===== src/rtl/sram_fifo_ctrl_if.sv =====
// Core-side push/pop channel of sram_fifo_ctrl: valid/ready push, FWFT pop, occupancy.
// slave = FIFO side, master = producer/consumer side.
interface sram_fifo_ctrl_if #(
    parameter int DATA_W = 32
);
    logic [DATA_W-1:0] wr_data_i;
    logic              wr_valid_i;
    logic              wr_ready_o;
    logic [DATA_W-1:0] rd_data_o;
    logic              rd_valid_o;
    logic              rd_ready_i;
    logic [7:0]        level_o;

    modport slave (
        input  wr_data_i, wr_valid_i, rd_ready_i,
        output wr_ready_o, rd_data_o, rd_valid_o, level_o
    );

    modport master (
        output wr_data_i, wr_valid_i, rd_ready_i,
        input  wr_ready_o, rd_data_o, rd_valid_o, level_o
    );
endinterface


===== src/rtl/sram_fifo_ctrl.sv =====
// 128-deep FIFO controller over a 1W/1R 128xDATA_W SRAM with a 2-entry FWFT output buffer.
// Optional macro SRAM_FIFO_BYPASS_EN: pushes into an empty FIFO skip the SRAM (1-cycle latency).
module sram_fifo_ctrl #(
    parameter int DATA_W = 32
) (
    input  logic              clk_i,
    input  logic              rst_i,
    sram_fifo_ctrl_if.slave   core_if,
    output logic [6:0]        sram_a1_o,
    output logic [DATA_W-1:0] sram_i1_o,
    output logic              sram_csb1_o,
    output logic              sram_web1_o,
    output logic              sram_oeb1_o,
    output logic [6:0]        sram_a2_o,
    output logic              sram_csb2_o,
    output logic              sram_web2_o,
    output logic              sram_oeb2_o,
    input  logic [DATA_W-1:0] sram_o2_i
);
    localparam logic [7:0] SRAM_DEPTH = 8'd128;

    logic [6:0]        wptr_q, wptr_d;
    logic [6:0]        rptr_q, rptr_d;
    logic [7:0]        sram_cnt_q, sram_cnt_d;
    logic              inflight_q, inflight_d;
    logic [1:0]        obuf_cnt_q, obuf_cnt_d;
    logic [DATA_W-1:0] obuf_head_q, obuf_head_d;
    logic [DATA_W-1:0] obuf_tail_q, obuf_tail_d;

    logic              wr_ready;
    logic              push;
    logic              pop;
    logic              issue;
    logic              bypass;
    logic              to_sram;
    logic [1:0]        keep_cnt;
    logic [DATA_W-1:0] fill_word;

    always_comb begin : ctl
        wr_ready = (sram_cnt_q < SRAM_DEPTH);
        push     = core_if.wr_valid_i & wr_ready & ~rst_i;
        pop      = core_if.rd_ready_i & (obuf_cnt_q != 2'd0) & ~rst_i;
        keep_cnt = obuf_cnt_q - {1'b0, pop};
        // Issue only if the word landing next cycle is guaranteed a buffer slot.
        issue    = ~rst_i & (sram_cnt_q != 8'd0)
                 & (({1'b0, keep_cnt} + {2'b00, inflight_q}) < 3'd2);
`ifdef SRAM_FIFO_BYPASS_EN
        bypass   = push & (sram_cnt_q == 8'd0) & ~inflight_q & (keep_cnt < 2'd2);
`else
        bypass   = 1'b0;
`endif
        to_sram  = push & ~bypass;
    end

    assign fill_word = inflight_q ? sram_o2_i : core_if.wr_data_i;

    always_comb begin : nxt
        wptr_d      = wptr_q + {6'd0, to_sram};
        rptr_d      = rptr_q + {6'd0, issue};
        sram_cnt_d  = sram_cnt_q + {7'd0, to_sram} - {7'd0, issue};
        inflight_d  = issue;
        obuf_cnt_d  = keep_cnt;
        obuf_head_d = pop ? obuf_tail_q : obuf_head_q;
        obuf_tail_d = obuf_tail_q;
        // Capture and bypass are mutually exclusive: bypass requires an empty pipe.
        if (inflight_q || bypass) begin
            if (keep_cnt == 2'd0) begin
                obuf_head_d = fill_word;
            end else begin
                obuf_tail_d = fill_word;
            end
            obuf_cnt_d = keep_cnt + 2'd1;
        end
    end

    always_ff @(posedge clk_i) begin
        if (rst_i) begin
            wptr_q      <= '0;
            rptr_q      <= '0;
            sram_cnt_q  <= '0;
            inflight_q  <= 1'b0;
            obuf_cnt_q  <= '0;
            obuf_head_q <= '0;
        end else begin
            wptr_q      <= wptr_d;
            rptr_q      <= rptr_d;
            sram_cnt_q  <= sram_cnt_d;
            inflight_q  <= inflight_d;
            obuf_cnt_q  <= obuf_cnt_d;
            obuf_head_q <= obuf_head_d;
        end
    end

    always_ff @(posedge clk_i) begin
        obuf_tail_q <= obuf_tail_d;
    end

    assign core_if.wr_ready_o = wr_ready;
    assign core_if.rd_data_o  = obuf_head_q;
    assign core_if.rd_valid_o = (obuf_cnt_q != 2'd0);
    assign core_if.level_o    = sram_cnt_q + {7'd0, inflight_q} + {6'd0, obuf_cnt_q};

    assign sram_a1_o   = wptr_q;
    assign sram_i1_o   = core_if.wr_data_i;
    assign sram_csb1_o = ~to_sram;
    assign sram_web1_o = 1'b0;
    assign sram_oeb1_o = 1'b1;
    assign sram_a2_o   = rptr_q;
    assign sram_csb2_o = ~issue;
    assign sram_web2_o = 1'b1;
    assign sram_oeb2_o = 1'b0;
endmodule


===== src/flat_wrapper.sv =====
// flat-port wrapper written by rule: the top's interface ports become plain ports
module sram_fifo_ctrl_flat 
#(
    parameter int DATA_W = 32
)
  (clk_i, rst_i, sram_a1_o, sram_i1_o, sram_csb1_o, sram_web1_o, sram_oeb1_o, sram_a2_o, sram_csb2_o, sram_web2_o, sram_oeb2_o, sram_o2_i, core_if_wr_data_i, core_if_wr_valid_i, core_if_rd_ready_i, core_if_wr_ready_o, core_if_rd_data_o, core_if_rd_valid_o, core_if_level_o);
  sram_fifo_ctrl_if #(.DATA_W(DATA_W)) core_if_i ();
  input  logic clk_i;
  input  logic rst_i;
  output logic [6:0] sram_a1_o;
  output logic [DATA_W-1:0] sram_i1_o;
  output logic sram_csb1_o;
  output logic sram_web1_o;
  output logic sram_oeb1_o;
  output logic [6:0] sram_a2_o;
  output logic sram_csb2_o;
  output logic sram_web2_o;
  output logic sram_oeb2_o;
  input  logic [DATA_W-1:0] sram_o2_i;
  input wire logic [$bits(core_if_i.wr_data_i)-1:0] core_if_wr_data_i;
  input wire logic [$bits(core_if_i.wr_valid_i)-1:0] core_if_wr_valid_i;
  input wire logic [$bits(core_if_i.rd_ready_i)-1:0] core_if_rd_ready_i;
  output wire logic [$bits(core_if_i.wr_ready_o)-1:0] core_if_wr_ready_o;
  output wire logic [$bits(core_if_i.rd_data_o)-1:0] core_if_rd_data_o;
  output wire logic [$bits(core_if_i.rd_valid_o)-1:0] core_if_rd_valid_o;
  output wire logic [$bits(core_if_i.level_o)-1:0] core_if_level_o;
  assign core_if_i.wr_data_i = core_if_wr_data_i;
  assign core_if_i.wr_valid_i = core_if_wr_valid_i;
  assign core_if_i.rd_ready_i = core_if_rd_ready_i;
  assign core_if_wr_ready_o = core_if_i.wr_ready_o;
  assign core_if_rd_data_o = core_if_i.rd_data_o;
  assign core_if_rd_valid_o = core_if_i.rd_valid_o;
  assign core_if_level_o = core_if_i.level_o;
  sram_fifo_ctrl #(.DATA_W(DATA_W)) u_core (.clk_i(clk_i), .rst_i(rst_i), .core_if(core_if_i), .sram_a1_o(sram_a1_o), .sram_i1_o(sram_i1_o), .sram_csb1_o(sram_csb1_o), .sram_web1_o(sram_web1_o), .sram_oeb1_o(sram_oeb1_o), .sram_a2_o(sram_a2_o), .sram_csb2_o(sram_csb2_o), .sram_web2_o(sram_web2_o), .sram_oeb2_o(sram_oeb2_o), .sram_o2_i(sram_o2_i));
endmodule

===== config.mk =====
export PLATFORM = ihp-sg13g2
export DESIGN_NAME = sram_fifo_ctrl_flat
export DESIGN_NICKNAME = d
export VERILOG_FILES = /design/src/rtl/sram_fifo_ctrl_if.sv /design/src/rtl/sram_fifo_ctrl.sv /design/src/flat_wrapper.sv
export SDC_FILE = /design/constraint.sdc
export NUM_CORES = 1
export LEC_CHECK = 0
export ABC_AREA = 1
export BUFFER_PORTS_ARGS = -buffer_cell sg13g2_buf_2
export CAP_MARGIN = 10
export CORE_MARGIN = 35
export CORE_UTILIZATION = 25
export CTS_CLUSTER_SIZE = 8
export DETAILED_ROUTE_END_ITERATION = 7
export GPL_TIMING_DRIVEN = 1
export HOLD_SLACK_MARGIN = 0.05
export SETUP_SLACK_MARGIN = 0.3
export SLEW_MARGIN = 0
export SYNTH_ARGS = -nofsm -noshare
export SYNTH_HDL_FRONTEND = slang
export SYNTH_SLANG_ARGS = --single-unit

===== constraint.sdc =====
create_clock -name clk_i -period 3.3 [get_ports clk_i]
set_clock_uncertainty 0.2 [all_clocks]
set_input_delay 0.66 -clock clk_i [delete_from_list [all_inputs] [get_ports clk_i]]
set_output_delay 0.66 -clock clk_i [all_outputs]
set_load 0.03 [all_outputs]

==> results.cfg, run 1 <==
[layout]
antenna_cells = 0
final_common_cell = buf_2
layout.nets = 695
nFillCells = 2071
area_delta_synth_final_pct = 24.5
drive_above_1_share_pct = 21.7
finalInstanceArea_um2 = 10100
layout_common_cells = buf_2, tiehi, dfrbpq_1, nor2_1

[cts]
cts_sinks = 89
cts_tree = built
cts_buffers = 17
clockBufferDepth = 2
post-cts-setup-buffers = 0
cts-root-buf = buf_8
clkTransAtPathRegs_ns = 0.03
insertion_delay_ns = 0.29
cts_hold_buf = 0
cts_max_level = 4
cts_resized = 0

[timing]
fin_crit_ns = 2.56
slew_viol_final = 0
setup_violations = 0
final_hold_viol_count = 0
drv_fanout = 1
worstMarginPinSlew_ns = 0.299
rsz0062_at_grt = no
slew_headroom_pct = 88.1
fmax_mhz = 390
tns_ns = 0
finalCritPeriodShare_pct = 77.7

[worst_setup_path]
worst_path_most_repeated_cell = nand2_1
crit_family = simple AND/OR/NAND/NOR gates
worstPathArrival_ns = 1.70
cp_slowest_cell = dfrbpq_1
crit_buf_inv = 1
crit_chain = xnor2_1 -> o21ai_1 -> nand2_1 -> o21ai_1 -> nand2_1 -> nor2_1 -> nand2_1 -> nor2_1 -> nand2_1 -> xnor2_1 -> buf_2
worstPathRequired_ns = 2.44
start_kind = flop
worstPathMaxFanout = 6
cp_num_cells = 11
cp_slowest_stage_delay_ns = 0.22
reg2regPathDepth = 9
crit_type = flop to output port
crit_path_end_kind = output port

[floorplan]
fp.dieW_um = 250
die_h_um = 250
dieArea_um2 = 62700
rows = 46
io_pins = 162
start_util_pct = 26.0
coreArea_um2 = 31300
num_tap_cells = 0

[grt]
grt_max_degree = 17
antenna_found_initial = 0
grt_pass1_vias = 3544
overflow = 0
grt_first_pass_wirelength_mm = 25.4
track_usage_pct = 3.74

[drt]
postRouteAntennaNets = 0
metal2_length_mm = 9.86
wirelength_mm = 17.5
dr.first_iter.drc_count = 118
viasPerCell = 5.31
drcViolationCount = 0
route.vias.total = 3354
drtPass1Iterations = 6
wl_metal3_mm = 7.41
wire_per_inst_um = 27.7
metal4_length_um = 215

[synth]
yosys.area.top_type = dfrbpq_1
synthCells = 459
synth.top_cell.area_share_pct = 53.6
yosysWarnings = 1
ys_types = 31
ys_ff_latch = 89
seq_area_frac_synth_pct = 53.6
synth_flop_cell = dfrbpq_1
syn_area_per_cell_um2 = 17.7
syn_area_um2 = 8130
ys_top_cells_by_area = dfrbpq_1, mux2_1, a221oi_1

[flow_run]
maxCapViolations = 0

[power_and_ir_drop]
p_per_area_nw_per_um2 = 402
leakage_nw = 1370
peakVddDrop_mv = 3.97

[status]
outcome = complete, but fails checks
violations = max-fanout violations

[min_path]
hold_path_class = flop to flop
holdPathStages = 1

[placement]
place.gp.congestion = 0.514
dp_hpwl_mm = 14.3
dpl_cell_area_um2 = 9330
port_buffers = 93
[cell usage after synthesis, types with 2 or more instances]
library cell and count:
a21oi_1 4, a221oi_1 32, and3_1 33, buf_1 57
buf_2 6, buf_4 3, dfrbpq_1 89, inv_1 20
inv_2 7, mux2_1 32, nand2_1 33, nand2_2 7
nand3_1 9, nand4_1 2, nor2_1 59, nor2_2 5
nor2b_1 4, nor2b_2 4, nor3_1 18, o21ai_1 9
xnor2_1 12, xor2_1 5
[path summary, 6_finish.rpt]
kind	slack, ns	to	from
setup reg to reg	1.45	u_core.core_if.rd_data_o[13]$_SDFF_PP0_	u_core.obuf_cnt_q[0]$_SDFF_PP0_
hold reg to reg	0.11	u_core.obuf_tail_q[2]$_DFFE_PP_	u_core.obuf_tail_q[2]$_DFFE_PP_
hold / removal	0.11	u_core.obuf_tail_q[2]$_DFFE_PP_	u_core.obuf_tail_q[2]$_DFFE_PP_
setup / recovery	0.74	core_if_level_o[7]	u_core.sram_cnt_q[0]$_SDFF_PP0_
[metrics by stage]
stage | total power (W) | setup WS, ns | cells | util (%) | hold WS, ns
CTS | 0.00412 | 0.711 | 632 | 32.3 | 0.118
global route | 0.00427 | 0.508 | 632 | 32.3 | 0.127
detailed placement | 0.00302 | 0.777 | 608 | 29.8 | 0.110
finish | 0.00407 | 0.737 | 632 | 32.3 | 0.115
global placement | 0.00301 | 0.838 | 608 | 29.8 | 0.105
floorplan | 0.00276 | 1.17 | 550 | - | 0.0979
[worst reg2reg max path: cells and delay by family (launching register included)]
family / cells / stage delay, ns
AO/OA/AOI/OAI: 2 / 0.24
AND/OR/NAND/NOR: 4 / 0.63
buffers and inverters: 3 / 0.44
flip-flops: 1 / 0.20
[report_power, final]
group          switching, W  internal, W
Combinational      0.000561     0.000409
Clock              0.000335     0.000731
Sequential         0.000130      0.00190
[registers in the layout, indices dropped and copies added, names as in the netlist]
signal	cells
u_core.core_if.rd_data_o	32
u_core.inflight_q	1
u_core.obuf_cnt_q	2
u_core.sram_a1_o	7
u_core.sram_cnt_q	8
u_core.obuf_tail_q	32
u_core.sram_a2_o	7
[layer usage]
metal	vias to the layer above	share of wire [%]	track usage, %
Metal5	-	0	0
Metal2	1466	56	9.17
Metal1	1844	-	-
Metal4	0	1.2	0.0413
Metal3	44	42	6.05
[logic make-up (layout without fill, tap and decap cells)]
logic type | Yosys count | in the layout | synth area share, %
flip-flops | 89 | 89 | 53.6
buffers and inverters | 95 | 177 | 8.77
other | 2 | 93 | 0.179
XOR/XNOR | 17 | 17 | 3.04
AND/OR/NAND/NOR | 177 | 177 | 19.8
multiplexers | 32 | 32 | 7.14
AO/OA/AOI/OAI | 47 | 47 | 7.50
[final cells by class]
class	instances	area [um^2]	area share, %
Clock inverter	7	38.1	0.376
Tie cell	93	675	6.67
Clock buffer	17	749	7.40
Multi-Input combinational cell	273	3040	30.1
Inverter	28	178	1.76
Timing Repair Buffer	125	1080	10.6
Sequential cell	89	4360	43.1
(Power assumes the default switching activity.)
==> run 2: changes to the inputs <==
clock period = 2.5 ns   (was 3.3 ns; I/O delays follow)
==> run 2 against run 1 <==
The flow still finishes with violations (max-fanout violations). Critical endpoint unchanged. Critical path depth increased by 2. Sequential power is 32% higher. Die area is the same. Critical path type unchanged. Non-clock buffer count up 33. Flip-flop and latch count stayed put. Total power increased by 35%. Combinational power grew 43%. Cell count rose by 5.2%. Count of clock-buffer cells in the layout is the same. Global-route usage about the same. Worst setup slack got worse by 0.61 ns. Largest power group unchanged. Sequential share of layout area is 1.1 points lower.
==> results.cfg, run 2 (same netlist as run 1, synthesis figures left out) <==
[grt]
grt_max_degree = 17
antenna_found_initial = 0
overflow = 0
grt_first_pass_wirelength_mm = 25.8
grt_pass1_vias = 3601
track_usage_pct = 3.77

[cts]
cts_buffers = 17
clkTransAtPathRegs_ns = 0.03
cts_hold_buf = 0
cts_tree = built
cts_max_level = 4
cts-root-buf = buf_8
cts_sinks = 89
insertion_delay_ns = 0.30
clockBufferDepth = 2

[worst_setup_path]
worstPathArrival_ns = 1.68
cp_slowest_cell = dfrbpq_2
worstPathRequired_ns = 1.80
reg2reg_slack_ns = 0.79
crit_buf_inv = 3
crit_chain = xnor2_1 -> buf_1 -> o21ai_1 -> buf_1 -> nand2_1 -> o21ai_1 -> nand2_1 -> nor2_2 -> nand2_2 -> nor2_2 -> nand2_2 -> xnor2_1 -> buf_2
timing.rr.end = u_core.sram_a2_o[6]$_SDFF_PP0_
start_kind = flop
crit_path_end_kind = output port
crit_family = simple AND/OR/NAND/NOR gates
cp_slowest_stage_delay_ns = 0.19
r2r-start = u_core.obuf_cnt_q[0]$_SDFF_PP0_
crit_type = flop to output port
worstPathMaxFanout = 3
reg2regPathDepth = 14

[drt]
wl_metal3_mm = 7.65
wire_per_inst_um = 26.9
postRouteAntennaNets = 0
metal4_length_um = 169
drcViolationCount = 0
drtPass1Iterations = 4
dr.first_iter.drc_count = 159
wirelength_mm = 17.9
viasPerCell = 5.20
metal2_length_mm = 10.0
route.vias.total = 3459

[timing]
drv_fanout = 1
slew_headroom_pct = 89.0
worstMarginPinSlew_ns = 0.276
tns_ns = 0
finalCritPeriodShare_pct = 95.0
fmax_mhz = 421
final_hold_viol_count = 0
setup_violations = 0
slew_viol_final = 0
fin_crit_ns = 2.38
rsz0062_at_grt = yes

[status]
violations = max-fanout violations
outcome = complete, but fails checks

[layout]
layout.nets = 728
seqCellArea_um2 = 4370
antenna_cells = 0
drive_above_1_share_pct = 22.1
area_delta_synth_final_pct = 27.9
final_common_cell = buf_2
multi_input_area_um2 = 3060
layout_common_cells = buf_2, tiehi, dfrbpq_1, buf_1, nor2_1
nFillCells = 2058

[min_path]
holdPathStages = 1
hold_path_end = u_core.obuf_tail_q[21]$_DFFE_PP_
hold_path_class = flop to flop
min-delay-start = u_core.obuf_tail_q[21]$_DFFE_PP_

[power_and_ir_drop]
p_per_area_nw_per_um2 = 529
peakVddDrop_mv = 6.96
leakage_nw = 1360
fin_total_pwr_w = 0.00550

[floorplan]
coreArea_um2 = 31300
num_tap_cells = 0
io_pins = 162
die_h_um = 250
start_util_pct = 26.0
dieArea_um2 = 62700
fp.dieW_um = 250
rows = 46

[placement]
dp_hpwl_mm = 14.1
port_buffers = 93
place.gp.congestion = 0.515

[flow_run]
maxCapViolations = 0
[run 2: how the worst max path moves through the flow]
| stage | from | endpoint | slack, ns | cells after the start |
|---|---|---|---|---|
| floorplan | u_core.sram_cnt_q[0]$_SDFF_PP0_ | core_if_level_o[7] | 0.53 | 11 |
| global placement | core_if_rd_ready_i | u_core.core_if.rd_data_o[24]$_SDFF_PP0_ | 0.37 | 10 |
| detailed placement | core_if_rd_ready_i | u_core.core_if.rd_data_o[21]$_SDFF_PP0_ | 0.37 | 10 |
| CTS | u_core.sram_cnt_q[0]$_SDFF_PP0_ | core_if_level_o[1] | 0.27 | 13 |
| global route | u_core.obuf_cnt_q[0]$_SDFF_PP0_ | core_if_level_o[7] | 0.04 | 13 |
| finish | u_core.sram_cnt_q[0]$_SDFF_PP0_ | core_if_level_o[7] | 0.12 | 13 |
[run 2: layout make-up]
cell class,count,share of cell area [%]
clock inverter,7,0.366
timing repair buffer,158,12.9
inverter,28,1.71
sequential,89,42.0
multi-input combinational,273,29.4
clock buffer,17,7.20
tie,93,6.49
[run 2: where the power goes]
part / internal (W) / total [W] / switching [W]
logic: 0.000610 / 0.00139 / 0.000776
registers: 0.00251 / 0.00268 / 0.000169
clock network: 0.000966 / 0.00143 / 0.000463
[run 2: through the flow]
step           utilization (%)  cell area [um^2]  std cells  worst slack, ns  hold WS [ns]
3_3_place_gp              30.0              9380        613            0.373         0.108
6_report                  33.2             10400        665            0.125         0.114
3_5_place_dp              30.0              9380        613            0.366         0.110
5_1_grt                   33.2             10400        665           0.0364         0.123
2_1_floorplan                -              8790        550            0.528        0.0979
4_1_cts                   33.2             10400        663            0.274         0.118
[run 2: per-layer routing]
layer   share of wire (%)  GRT usage, %  vias up
Metal1                  -             -     1912
Metal3                 43          6.04       52
Metal5              0.062             0        -
Metal2                 56          9.35     1493
Metal4               0.95        0.0413        2
[run 2: repair_timing]
item	4_1_cts	5_1_grt
setup endpoints to repair	3	6
pin swaps	4	4
setup buffers	26	2
resized for setup	7	3
[run 2: worst register-to-register path: cells and delay by family, from the launching register on]
family,cells,stage delay [ns]
flip-flops,1,0.19
AO/OA/AOI/OAI,1,0.09
AND/OR/NAND/NOR,10,0.90
buffers and inverters,3,0.20
